==> src/rtl/hex_display_pkg.sv <==
// Shared types and segment patterns for the hex display scanner.
// Patterns are active-high {a,b,c,d,e,f,g}; bit 6 = a.
package hex_display_pkg;

  typedef logic [6:0] seg7_t;

  localparam seg7_t SEG_OFF = 7'h7F;

  localparam seg7_t SEG_LUT [16] = '{
    7'b1111110, 7'b0110000, 7'b1101101, 7'b1111001,
    7'b0110011, 7'b1011011, 7'b1011111, 7'b1110000,
    7'b1111111, 7'b1111011, 7'b1110111, 7'b0011111,
    7'b1001110, 7'b0111101, 7'b1001111, 7'b1000111
  };

endpackage

==> src/rtl/hex_display_scan_lut.sv <==
// Nibble to active-high 7-segment pattern.
// Pure combinational table lookup.
module hex7seg_lut
  import hex_display_pkg::*;
(
  input  logic [3:0] nib_i,
  output seg7_t      seg_o
);

  assign seg_o = SEG_LUT[nib_i];

endmodule

==> src/rtl/hex_display_scan.sv <==
// Time-multiplexed driver for common-anode 7-segment digits.
// Shadowed inputs, blank window, enables, dp, leading-zero blanking.
module hex_display_scan
  import hex_display_pkg::*;
#(
  parameter int NUM_DIGITS   = 4,
  parameter int REFRESH_DIV  = 50000,
  parameter int BLANK_CYCLES = 8
) (
  input  logic                    clk,
  input  logic                    rst_n,
  input  logic                    load,
  input  logic [4*NUM_DIGITS-1:0] value,
  input  logic [NUM_DIGITS-1:0]   dp_in,
  input  logic [NUM_DIGITS-1:0]   digit_en,
  input  logic                    lz_blank,
  output logic [6:0]              seg_n,
  output logic                    dp_n,
  output logic [NUM_DIGITS-1:0]   an_n,
  output logic                    slot_tick
);

  localparam int IW = (NUM_DIGITS > 1) ? $clog2(NUM_DIGITS) : 1;
  localparam int CW = $clog2(REFRESH_DIV);
  localparam logic [CW-1:0] CNT_LAST = CW'(REFRESH_DIV - 1);
  localparam logic [IW-1:0] IDX_LAST = IW'(NUM_DIGITS - 1);

  logic [4*NUM_DIGITS-1:0] value_q;
  logic [NUM_DIGITS-1:0]   dp_q;
  logic [NUM_DIGITS-1:0]   en_q;
  logic                    lz_q;

  logic [CW-1:0] cnt_q, cnt_d;
  logic [IW-1:0] idx_q, idx_d;

  seg7_t                 seg_n_q, seg_n_d;
  logic                  dp_n_q, dp_n_d;
  logic [NUM_DIGITS-1:0] an_n_q, an_n_d;

  logic [NUM_DIGITS:0]   upper_zero;
  logic [NUM_DIGITS-1:0] an_sel;
  logic [3:0]            sel_nib;
  logic                  sel_en;
  logic                  sel_dp;
  logic                  sel_uz;
  logic                  zero_blank;
  logic                  in_blank;
  seg7_t                 pat;

  // Shadow registers: captured on load, used from the next cycle.
  always_ff @(posedge clk or negedge rst_n) begin
    if (!rst_n) begin
      value_q <= '0;
      dp_q    <= '0;
      en_q    <= '1;
      lz_q    <= 1'b0;
    end else if (load) begin
      value_q <= value;
      dp_q    <= dp_in;
      en_q    <= digit_en;
      lz_q    <= lz_blank;
    end
  end

  // Prescaler and digit index next state.
  always_comb begin
    cnt_d = cnt_q + 1'b1;
    idx_d = idx_q;
    if (cnt_q == CNT_LAST) begin
      cnt_d = '0;
      idx_d = (idx_q == IDX_LAST) ? '0 : idx_q + 1'b1;
    end
  end

  // Prescaler and digit index registers.
  always_ff @(posedge clk or negedge rst_n) begin
    if (!rst_n) begin
      cnt_q <= '0;
      idx_q <= '0;
    end else begin
      cnt_q <= cnt_d;
      idx_q <= idx_d;
    end
  end

  assign slot_tick = (cnt_q == CNT_LAST);

  // Per-digit flag: this nibble and all above it are zero.
  always_comb begin
    upper_zero = '0;
    upper_zero[NUM_DIGITS] = 1'b1;
    for (int i = NUM_DIGITS - 1; i >= 0; i--) begin
      upper_zero[i] = upper_zero[i+1] & (value_q[4*i +: 4] == 4'h0);
    end
  end

  // Select the current digit's nibble and attributes.
  always_comb begin
    an_sel  = '0;
    sel_nib = 4'h0;
    sel_en  = 1'b0;
    sel_dp  = 1'b0;
    sel_uz  = 1'b0;
    for (int i = 0; i < NUM_DIGITS; i++) begin
      if (IW'(i) == idx_q) begin
        an_sel[i] = 1'b1;
        sel_nib   = value_q[4*i +: 4];
        sel_en    = en_q[i];
        sel_dp    = dp_q[i];
        sel_uz    = upper_zero[i];
      end
    end
  end

  hex7seg_lut u_lut (
    .nib_i (sel_nib),
    .seg_o (pat)
  );

  assign zero_blank = lz_q && (idx_q != '0) && sel_uz;
  assign in_blank   = int'(cnt_q) < BLANK_CYCLES;

  // Next display outputs from the current slot state.
  always_comb begin
    seg_n_d = SEG_OFF;
    dp_n_d  = 1'b1;
    an_n_d  = '1;
    if (!in_blank && sel_en) begin
      dp_n_d = ~sel_dp;
      if (zero_blank) begin
        if (sel_dp) an_n_d = ~an_sel;
      end else begin
        an_n_d  = ~an_sel;
        seg_n_d = ~pat;
      end
    end
  end

  // Registered pin drivers.
  always_ff @(posedge clk or negedge rst_n) begin
    if (!rst_n) begin
      seg_n_q <= SEG_OFF;
      dp_n_q  <= 1'b1;
      an_n_q  <= '1;
    end else begin
      seg_n_q <= seg_n_d;
      dp_n_q  <= dp_n_d;
      an_n_q  <= an_n_d;
    end
  end

  assign seg_n = seg_n_q;
  assign dp_n  = dp_n_q;
  assign an_n  = an_n_q;

endmodule

==> config.mk <==
export PLATFORM = asap7
export DESIGN_NAME = hex_display_scan
export DESIGN_NICKNAME = d
export VERILOG_FILES = /design/src/rtl/hex_display_pkg.sv /design/src/rtl/hex_display_scan_lut.sv /design/src/rtl/hex_display_scan.sv
export SDC_FILE = /design/constraint.sdc
export NUM_CORES = 1
export LEC_CHECK = 0
export ABC_AREA = 1
export BUFFER_PORTS_ARGS = -buffer_cell BUFx2_ASAP7_75t_R
export CAP_MARGIN = 20
export CORE_MARGIN = 1
export CORE_UTILIZATION = 59
export CORNER = BC
export DETAILED_ROUTE_END_ITERATION = 6
export HOLD_SLACK_MARGIN = 6.0
export PLACE_DENSITY_LB_ADDON = 0.25
export SLEW_MARGIN = 20
export SYNTH_ARGS = -nofsm -noshare
export SYNTH_HDL_FRONTEND = slang
export SYNTH_SLANG_ARGS = --single-unit
==> constraint.sdc <==
# times in ps, capacitances in fF
create_clock -name clk -period 270 [get_ports clk]
set_input_delay 0 -clock clk [delete_from_list [all_inputs] [get_ports clk]]
set_output_delay 0 -clock clk [all_outputs]
set_load 10 [all_outputs]
# [Yosys cells after proc, flatten, opt, wreduce, memory -nomap -nowiden]
# Memory sizes are Yosys's and may differ from the RTL's.
# Cells that the tools add are included.
[totals] word_cells=66 mem_count=1 mem_bits_ro=112 ff_bits=55 out_inout_bits=13
[classes] add_sub_neg=2 muxes=30 order_cmp=2 n_reduce_logical=10 n_bitwise=7 eq_ne=5
[memory_table] memory="(no name shown)" words=16 width=7 read_ports=1 rd_clocked_by_memory_dff=0 write_ports=0 line_no="hex_display_scan_lut.sv:10" rtl="assign seg_o = SEG_LUT[nib_i];"
[ops] operator="2-to-1 mux 4 bit" count=7
[ops] operator="2-to-1 mux 7 bit" count=4
[ops] operator="2-to-1 mux 1 bit" count=17
[ops] operator="adder 16 x 1 -> 16 bit (second input constant)" count=1
[ops] operator="== test 16 bit (second input constant)" count=1
[ops] operator="logical NOT 4 bit" count=4
[ops] operator="< comparator 16 x 4 -> 1 bit (second input constant)" count=1
[ops] operator="2-to-1 mux 16 bit" count=1
[ops] operator="NOT 7 bit" count=1
[ops] operator=">= comparator 5 bit (second input constant)" count=1
[ops] operator="NOT 4 -> 5 bit" count=1
[ops] operator="== test 2 bit (first input constant)" count=2
[ops] operator="NOT 4 bit" count=1
[ops] operator="bitwise AND 1 bit" count=3
[ops] operator="logical AND 1 bit" count=3
[ops] operator="adder 2 x 1 -> 2 bit (second input constant)" count=1
[ops] operator="== test 1 x 2 -> 1 bit (first input constant)" count=1
[ops] operator="== test 2 bit (second input constant)" count=1
[ops] operator="logical NOT 2 bit" count=1
[ops] operator="2-to-1 mux 2 bit" count=1
[ops] operator="nonzero test 2 bit" count=1
[ops] operator="logical NOT 1 bit" count=1
[ops] operator="NOT 1 bit" count=1

# [Depth between registers and ports, before layout]
# Gate-level depths: netlist of the first run.
[depth] depth_word=12 mapped_depth=10

# [By module]
# From an unflattened synthesis of the first run, not the netlist that was laid out.
[hier_totals] cells_unflattened=313 area_unflattened_um2=45.373
[by_module_without_submodules] module="hex_display_scan" seq_area_each_um2=20.849 n_inst=1 cells_each=272 area_per_inst_um2=41.159
[by_module_without_submodules] module="hex7seg_lut" seq_area_each_um2=0.000 n_inst=1 cells_each=41 area_per_inst_um2=4.214

# [Worst setup path after synthesis of the first run]
# No wires, ideal clock.
[synth_path] path_kind="reg-to-reg" startpoint="register cnt_q[0]" endpoint="register cnt_q[14]" required_ps=255.4 setup_time_ps=14.6 arrival_ps=183.9 slack_ps=71.5 path_stages_with_launch=8 n_path_buf=0 path_cell_list="DFFASRHQNx1 NOR2x1 NAND2x1 NOR2x1 NAND3x1 INVx1 NOR2x1 AND2x2"
[synth_via] elab_chain_cells=2 word_cells_on_any_way=3 cone_classes="add/sub: 1; eq/ne: 1; mux: 1"
[synth_lines] item="start, declared" line_no="hex_display_scan.sv:33" rtl="logic [CW-1:0] cnt_q, cnt_d;"
[synth_lines] item="start signal, assigned" line_no="hex_display_scan.sv:81" rtl="cnt_q <= cnt_d;"
[synth_lines] item="== test 16 bit"
[synth_lines] item="via slot_tick" line_no="hex_display_scan.sv:20" rtl="output logic slot_tick"
[synth_lines] item="2-to-1 mux 16 bit" line_no="hex_display_scan.sv:69" rtl="if (cnt_q == CNT_LAST) begin"
[synth_lines] item="via cnt_d[14]" line_no="hex_display_scan.sv:33"
# The timed path passes the listed nets, and every way through them passes these cells.
# A chain may end at the register's enable or synchronous reset.

# [Worst setup path in the final report of the first run]
[layout_path] startpoint="register idx_q[0]" endpoint="register seg_n_q[3] (netlist: seg_n[3])"
[layout_via] elab_chain_cells=12 word_cells_on_any_way=27 cone_classes="eq/ne: 3; mux: 16; bitwise: 2; reduce/logical: 5; memory: 1"
[layout_lines] item="start, declared" line_no="hex_display_scan.sv:34" rtl="logic [IW-1:0] idx_q, idx_d;"
[layout_lines] item="start signal, assigned" line_no="hex_display_scan.sv:82" rtl="idx_q <= idx_d;"
[layout_lines] item="logical NOT 2 bit" line_no="hex_display_scan.sv:105" rtl="if (IW'(i) == idx_q) begin"
[layout_lines] item="2-to-1 mux 4 bit (4 in series)" line_no="hex_display_scan.sv:105"
[layout_lines] item="NOT 4 -> 5 bit (not written as such)" line_no="hex_display_scan_lut.sv:10"
[layout_lines] item="memory (16 x 7 bit)"
[layout_lines] item="2-to-1 mux 7 bit (not written as such) (2 in series)" line_no="hex_display_scan_lut.sv:10"
[layout_lines] item="NOT 7 bit" line_no="hex_display_scan.sv:134" rtl="seg_n_d = ~pat;"
[layout_lines] item="2-to-1 mux 7 bit" line_no="hex_display_scan.sv:130" rtl="if (zero_blank) begin"
[layout_lines] item="2-to-1 mux 7 bit (*)" line_no="hex_display_scan.sv:128" rtl="if (!in_blank && sel_en) begin"
[layout_lines] item="via seg_n_d[3]" line_no="hex_display_scan.sv:36" rtl="seg7_t seg_n_q, seg_n_d;"
[layout_lines] item="end signal, assigned" line_no="hex_display_scan.sv:146" rtl="seg_n_q <= seg_n_d;"
[layout_lines] item="end, declared" line_no="hex_display_scan.sv:36"
# The timed path passes the listed nets; every way through them passes the cells marked *. The select of a mux whose other input is x is not followed.

==> impl_metrics.ini, run 1 <==
[global_route]
gr-total-overflow = 0
grt_pass1_vias = 3450
global_route_wire_length_before_repair_um = 1590
groute.usage.overall_pct = 10.9
grt_start_max_net_pins = 51

[worst_setup_path]
worst_ep_required_time_ps = 299
timing.critical_path.from_type = register
critical_path_class = reg -> reg
critical_path.max_fanout = 10
cp.arrival_ps = 273
endpoint_kind = register
worst-r2r-setup-slack_ps = 26
worst_r2r_path_depth = 8

[cts]
insertion_delay_to_the_later_sink_of_the_worst_skew_pair_ps = 43
cts_buffer_depth = 2
cts_htree_levels = 2
cts_root_buf = BUFx2
tritoncts.num_buffers = 5
clock_sinks = 55
register_clock_pin_slew_on_the_reported_worst_setup_and_hold_paths_ps = 34
ctsResizeCount = 0
tritoncts = done

[cells_and_area]
drive_above_1_share_pct = 36.4
synthToLayoutAreaGrowth_pct = 33.1
final_cell_area_um2 = 60.8
sequential_cell_area_um2 = 20.8
fillerInstances = 315
multi_input_area_um2 = 22.0
final_core_utilization_pct = 80.4
finish.cell_count_without_fillers = 594
design.final.nets = 558
insertedDiodeCount = 0

[synthesis]
post_synth_inst_count = 329
yosys_warnings = 1
fraction_of_registers_with_async_set_or_reset_after_synthesis_pct = 100
synth_seq_area_share_pct = 45.7
synth_cell_type_count = 25
number_of_synthesized_register_bits = 55
synth.avg_cell_area_um2 = 0.139
ys_dominant_reg_cell = DFFASRHQNx1
mappedNetlistArea_um2 = 45.7

[die]
fp.dieW_um = 10.8
floorplan.die_area_um2 = 117
floorplan.initialDensity_pct = 60.4
coreArea_um2 = 75.6
row_count = 32
die_y_um = 10.8
num_io_pins = 41

[timing]
worstMarginPinSlew_ps = 164
worst_slew_margin_relative_to_its_limit_pct = 48.7
finalSetupViolations = 0
final-hold-violation-count = 0
period_share_pct = 90.4
fmaxAchievable_ghz = 4.10
final_max_slew_viol_count = 0
rsz_0062_raised_after_global_routing = false
sum_of_negative_setup_slack_ps = 0
finalCriticalPeriod_ps = 244
setup_skew_after_layout_ps = 4.50

[job]
maxCapViolations = 0

[routing]
number_of_antenna_violating_nets_in_the_routed_design = 0
postRouteWirelength_um = 967
drt_iter0_markers = 88
remaining_drc_errors = 0
vias = 3594
route.detailed.vias_per_inst = 6.05
firstDrtPassIters = 4
wl_per_cell_um = 1.63

[pwr]
ir_worst_vdd_mv = 3.19
fin_total_pwr_mw = 0.603
p_leak_nw = 29.7
power_density_nw_per_um2 = 9930

[min_path]
hold_path_class = in -> async

[place]
place.detailed.instances = 483
count_of_input_and_output_buffers = 40
dp_hpwl_um = 565
post_dp_cell_area_um2 = 52.4
weighted_congestion_reported_at_the_end_of_routability_driven_placement = 0.543

[status]
status = completed
where the power goes:
group / total [mW] / switching, mW / internal (mW)
Sequential: 0.267 / 0.0183 / 0.249
Combinational: 0.175 / 0.0985 / 0.0768
Clock: 0.161 / 0.0936 / 0.0675
Total: 0.603 / 0.210 / 0.393
what timing repair did:
action | 4_1_cts | 5_1_grt
hold buffers | 101 | 3
setup buffers | 0 | 0
hold endpoints to repair | 44 | 3
worst max-delay path, stage by stage (launching register included):
cell,delay (ps)
DFFASRHQNx1,80
NOR2x2,36
INVx3,17
OAI21x1,12
OAI21x1,32
INVx2,19
AOI21x1,14
NAND2x1,8
NAND2x1,8
per-layer routing:
layer	part of all wire (%)	wire length, µm	GRT usage, %	up-vias
M3	56	538	24.9	269
M5	3.1	30	3.11	0
M4	9.6	93	2.60	28
M7	0	0	0	-
M2	32	305	22.3	1931
M1	-	-	-	1366
M6	0	0	0	0
cell families after synthesis:
| kind of cell | after synthesis | synth area share (%) |
|---|---|---|
| AO/OA/AOI/OAI | 63 | 14.4 |
| XOR/XNOR | 12 | 4.21 |
| other | 1 | 0.0958 |
| flip-flops | 55 | 45.7 |
| buffers and inverters | 54 | 6.10 |
| AND/OR/NAND/NOR | 144 | 29.5 |
cell usage in the layout (no fill, tap or decap), drive strengths merged, types with 2 or more instances in the layout:
cell,count
XOR2,12
OAI21,15
AND3,6
INV,47
AND2,14
AO21,28
NOR2,63
OR2,3
NAND2,45
BUF,154
AOI21,17
NOR3,2
TIEHI,55
DFFASRHQN,55
NAND3,6
OR4,4
cell type report:
cell class / instances / area share [%]
inverters: 47 / 3.50
well taps: 64 / 3.07
repair buffers: 147 / 17.7
multi-input cells: 219 / 36.2
clock buffers: 7 / 1.27
flip-flops and latches: 55 / 34.3
tie cells: 55 / 3.96
synthesized netlist by cell type, types with 2 or more instances:
cell type | instances | area [µm²]
AND2x2 | 14 | 1.22
AND3x1 | 6 | 0.525
AO21x1 | 28 | 2.45
AOI21x1 | 17 | 1.98
BUFx2 | 5 | 0.365
BUFx6f | 2 | 0.292
DFFASRHQNx1 | 55 | 20.8
INVx1 | 43 | 1.88
INVx2 | 3 | 0.175
NAND2x1 | 43 | 3.76
NAND2x2 | 2 | 0.292
NAND3x1 | 6 | 0.962
NOR2x1 | 61 | 5.34
NOR2x2 | 2 | 0.292
NOR3x1 | 2 | 0.321
OAI21x1 | 15 | 1.75
OR2x2 | 3 | 0.262
OR4x1 | 4 | 0.408
XOR2x2 | 12 | 1.92
flip-flops by register name, indices dropped and copies added, names as in the netlist:
| signal | flops |
|---|---|
| lz_q | 1 |
| value_q | 16 |
| an_n | 4 |
| cnt_q | 16 |
| dp_n | 1 |
| en_q | 4 |
| seg_n | 7 |
| idx_q | 2 |
| dp_q | 4 |
path summary, 6_finish.rpt:
kind	startpoint	to
max in group asynchronous	rst_n	en_q[3]
hold reg to reg	cnt_q[0]	cnt_q[0]
hold / removal	rst_n	cnt_q[15]
setup reg to reg	idx_q[0]	seg_n[3]
min in group clk	value[15]	value_q[15]
setup / recovery	idx_q[0]	seg_n[3]
stage by stage:
stage          setup WS (ps)  hold WS (ps)
2_1_floorplan           71.5         -25.8
3_3_place_gp            38.6          13.8
3_5_place_dp            36.3          14.0
4_1_cts                 29.6          2.34
5_1_grt                 16.1          12.7
6_report                26.0          11.1
(Power assumes the default switching activity.)
==> run 2: changes to the inputs <==
Settings changed: MAX_ROUTING_LAYER set to M5, SLEW_MARGIN 20 to 10.
==> run 2 against run 1 <==
Via count up 0.50%. Combinational power about the same. Sequential share of layout area up 0.11 points. Highest routed layer unchanged.
==> impl_metrics.ini, run 2 (synthesis gave the netlist of run 1 again) <==
[routing]
number_of_antenna_violating_nets_in_the_routed_design = 0
postRouteWirelength_um = 964
wl_per_cell_um = 1.62
drt_iter0_markers = 80
route.detailed.vias_per_inst = 6.07
firstDrtPassIters = 4
vias = 3612
remaining_drc_errors = 0

[timing]
worst_slew_margin_relative_to_its_limit_pct = 47.7
worstMarginPinSlew_ps = 167
finalSetupViolations = 0
setup_skew_after_layout_ps = 6.21
sum_of_negative_setup_slack_ps = 0
period_share_pct = 91.8
finalCriticalPeriod_ps = 248
final-hold-violation-count = 0
finalWorstSetupSlack_ps = 22.1
final_max_slew_viol_count = 0
rsz_0062_raised_after_global_routing = false
fmaxAchievable_ghz = 4.03

[cells_and_area]
drive_above_1_share_pct = 36.5
insertedDiodeCount = 0
final_core_utilization_pct = 80.2
finish.cell_count_without_fillers = 595
mostFrequentLayoutCell = BUFx2
synthToLayoutAreaGrowth_pct = 32.7
mostFrequentLayoutCells = 150 x BUFx2, 61 x NOR2x1, 55 x DFFASRHQNx1, 55 x TIEHIx1
fillerInstances = 314
design.final.nets = 558

[cts]
cts_htree_levels = 2
clock_sinks = 55
cts_buffer_depth = 2
ctsResizeCount = 0
postCtsSetupRepairBufs = 0
insertion_delay_to_the_later_sink_of_the_worst_skew_pair_ps = 46
cts_root_buf = BUFx2
tritoncts.num_buffers = 5
register_clock_pin_slew_on_the_reported_worst_setup_and_hold_paths_ps = 39
tritoncts = done

[status]
status = completed

[worst_setup_path]
worst_r2r_path_depth = 8
cp.arrival_ps = 277
worstReg2RegStart = idx_q[0]
cp_startpoint = idx_q[0]
critical_path_class = reg -> reg
r2r-end = seg_n[3]
critical_path.max_fanout = 10
worst-r2r-setup-slack_ps = 22
timing.critical_path.from_type = register
worst_ep_required_time_ps = 300
endpoint_kind = register
worstSetupEndpoint = seg_n[3]

[global_route]
grt_start_max_net_pins = 51
groute.usage.overall_pct = 14.2
global_route_wire_length_before_repair_um = 1600
grt_pass1_vias = 3410
gr-total-overflow = 0

[place]
weighted_congestion_reported_at_the_end_of_routability_driven_placement = 0.576
place.detailed.instances = 483
dpl_worst_slack_ps = 35.5
count_of_input_and_output_buffers = 40
dp_hpwl_um = 563

[die]
floorplan.initialDensity_pct = 60.4
num_io_pins = 41
die_y_um = 10.8
coreArea_um2 = 75.6
row_count = 32
floorplan.die_area_um2 = 117
fp.dieW_um = 10.8

[pwr]
ir_worst_vdd_mv = 3.44
power_density_nw_per_um2 = 9500
p_leak_nw = 29.4
fin_total_pwr_mw = 0.575

[job]
maxCapViolations = 0

[min_path]
hold_path_class = in -> async
==> run 2: cell types whose count changed in the layout (fill, tap and decap cells not counted), sizes merged <==
cell	before	now
INV	47	49
BUF	154	153
==> run 2: worst max-delay path: stages, from the launching register on <==
cell and delay, ps:
DFFASRHQNx1 81, NOR2x2 36, INVx3 17, OAI21x1 11, OAI21x1 32, INVx2 19
AOI21x1 14, NAND2x1 9, NAND2x1 8
==> run 2: how the worst min path moves through the flow <==
stage,from,cells past startpoint,to
3_5_place_dp,value[2],2,value_q[2]
4_1_cts,dp_in[3],5,dp_q[3]
3_3_place_gp,dp_in[1],2,dp_q[1]
2_1_floorplan,rst_n,0,an_n[0]
6_report,rst_n,5,dp_q[0]
5_1_grt,lz_blank,6,lz_q
==> run 2: where the power goes <==
| group | internal (mW) | switching (mW) |
|---|---|---|
| logic | 0.0768 | 0.0979 |
| registers | 0.249 | 0.0182 |
| clock network | 0.0347 | 0.0994 |
==> run 2: per-stage QoR <==
stage	area [µm²]	hold WS, ps
2_1_floorplan	48.0	-25.8
3_3_place_gp	52.4	13.8
3_5_place_dp	52.4	14.0
4_1_cts	60.4	0.598
5_1_grt	60.6	10.1
6_report	60.6	9.65
==> run 2: cell type report <==
type                       instances  area, µm²  area share, %
multi-input combinational        219       22.0           36.3
clock inverter                     2      0.146          0.241
tie                               55       2.41           3.97
sequential                        55       20.8           34.4
timing repair buffer             147       10.8           17.8
inverter                          47       2.13           3.51
clock buffer                       6      0.437          0.722
tap                               64       1.87           3.08
==> run 2: repair_timing <==
item,in CTS,in global routing
hold endpoints to repair,44,3
setup endpoints to repair,0,0
hold buffers,101,3
==> run 2: routing by layer <==
layer / vias up / global-route usage [%] / routed length [µm]
M1: 1367 / - / -
M2: 1953 / 23.5 / 310
M3: 259 / 23.7 / 522
M4: 33 / 2.67 / 98
M5: 0 / 3.07 / 33
M6: 0 / - / 0
M7: - / - / 0
==> run 3: changes to the inputs <==
Settings changed: CORE_UTILIZATION 59 to 53, TNS_END_PERCENT set to 1.
Clock period 270 ps to 200 ps, I/O delays scaled along.
==> run 3 against run 2 <==
The run now ends with negative setup slack unresolved. Clock skew down 0.78 ps. Core utilization shrank 3.4 points. Routed wire length rose by 1.0%. Maximum frequency up 23%. Final cell count up 7.7%. Sequential power up 34%. Critical endpoint unchanged. Largest power group unchanged. Highest routed layer unchanged.
==> impl_metrics.ini, run 3 (synthesis gave the netlist of run 1 again) <==
[timing]
finalSetupViolations = 3
finalCriticalPeriod_ps = 201
worstMarginPinSlew_ps = 91.2
fmaxAchievable_ghz = 4.96
rsz_0062_raised_after_global_routing = true
period_share_pct = 101
final_max_slew_viol_count = 0
final.hold.worst_slack_ps = 10.2
finalWorstSetupSlack_ps = -1.45
final-hold-violation-count = 0
worst_slew_margin_relative_to_its_limit_pct = 71.5
setup_skew_after_layout_ps = 5.43

[cells_and_area]
mostFrequentLayoutCell = BUFx2
mostFrequentLayoutCells = 159 x BUFx2, 58 x NOR2x1, 55 x DFFASRHQNx1, 55 x TIEHIx1
synthToLayoutAreaGrowth_pct = 42.5
insertedDiodeCount = 0
drive_above_1_share_pct = 42.1
design.final.nets = 600

[routing]
firstDrtPassIters = 4
routed-wl-m3_um = 533
route.detailed.vias_per_inst = 5.63
remaining_drc_errors = 0
postRouteWirelength_um = 974
vias = 3611
m2Wirelength_um = 332
wl_per_cell_um = 1.52
number_of_antenna_violating_nets_in_the_routed_design = 0
m4_length_um = 75
drt_iter0_markers = 62

[worst_setup_path]
worst_ep_required_time_ps = 230
cp.arrival_ps = 231
critical_path.max_fanout = 8
path_cells = BUFx6f, NOR2x2, AND2x2, INVx1, OAI21x1, BUFx3, NOR2x1, AOI21x1, NAND2x1
cp_slowest_stage_delay_ps = 54
timing.critical_path.from_type = register
cp_num_buf_inv = 3
cpLargestDelayFamily = simple AND/OR/NAND/NOR gates
critical-path-slowest-cell = DFFASRHQNx1
critical_path_class = reg -> reg
endpoint_kind = register

[job]
maxCapViolations = 0

[die]
floorplan.initialDensity_pct = 53.9
row_count = 34
die_y_um = 11.3
fp.dieW_um = 11.3
coreArea_um2 = 84.8
num_io_pins = 41
floorplan.die_area_um2 = 127

[cts]
tritoncts.num_buffers = 5
cts_buffer_depth = 2
cts_htree_levels = 2
insertion_delay_to_the_later_sink_of_the_worst_skew_pair_ps = 45
cts_root_buf = BUFx2
clock_sinks = 55
tritoncts = done
register_clock_pin_slew_on_the_reported_worst_setup_and_hold_paths_ps = 35

[status]
status = finished, violations left
violations_in_the_final_reports = negative setup slack

[pwr]
power_density_nw_per_um2 = 12900
fin_total_pwr_mw = 0.838
ir_worst_vdd_mv = 4.75
p_leak_nw = 34.9

[global_route]
global_route_wire_length_before_repair_um = 1590
gr-total-overflow = 0
grt_start_max_net_pins = 36
groute.usage.overall_pct = 12.8
grt_pass1_vias = 3521

[place]
count_of_input_and_output_buffers = 40
dpl_worst_slack_ps = -1.45
dp_hpwl_um = 584
weighted_congestion_reported_at_the_end_of_routability_driven_placement = 0.583

[min_path]
hold_path_class = in -> reg
run 3: cell types whose count changed in the layout (fill, tap and decap cells not counted), sizes merged:
| cell | change |
|---|---|
| BUF | +43 |
| INV | -1 |
run 3: routing by layer:
metal,track usage (%),up-vias,share of wire [%]
M7,-,-,0
M4,2.07,37,7.7
M2,20.8,1931,34
M5,2.51,0,3.4
M6,-,0,0
M3,21.9,192,55
M1,-,1451,-
run 3: where the power goes:
group	total, mW	switching [mW]	internal, mW
clock network	0.226	0.132	0.0942
registers	0.359	0.0239	0.336
logic	0.252	0.137	0.116
run 3: worst paths after layout:
path                          start         end  slack (ps)  cells after the start
setup / recovery           idx_q[0]    seg_n[3]          -1                      9
min in group asynchronous     rst_n    cnt_q[8]          16                      6
setup reg to reg           idx_q[0]    seg_n[3]          -1                      9
hold / removal                 load  value_q[9]          10                      3
max in group asynchronous     rst_n     en_q[1]         133                      6
hold reg to reg            cnt_q[9]    cnt_q[9]          54                      2
run 3: cell type report:
type / count / area (µm²)
multi-input cells: 219 / 22.2
flip-flops and latches: 55 / 20.8
fillers: 343 / 19.7
repair buffers: 189 / 14.6
tie cells: 55 / 2.41
inverters: 47 / 2.14
well taps: 68 / 1.98
clock buffers: 7 / 0.773
clock inverters: 1 / 0.0729
run 3: worst min-delay path: cells and delay by family:
family | cells | cell delay, ps
compound gates | 1 | 24
buf+inv | 2 | 41
run 3: timing repair:
item                                    CTS  global route
setup buffers                            10             2
resized for setup                         6             3
hold buffers                            106             9
pin swaps                                 3             2
endpoints found under the hold margin    45             8
endpoints found under the setup margin    7             7
run 3: per-stage QoR:
stage	setup TNS, ps	instance area, µm²	util, %	std cells
finish	-4.11	65.1	76.7	641
floorplan	0	48.0	-	383
global placement	0	54.4	64.1	506
CTS	-1.56	64.1	75.6	630
detailed placement	-2.08	54.4	64.1	506
global route	-45.9	65.1	76.7	641
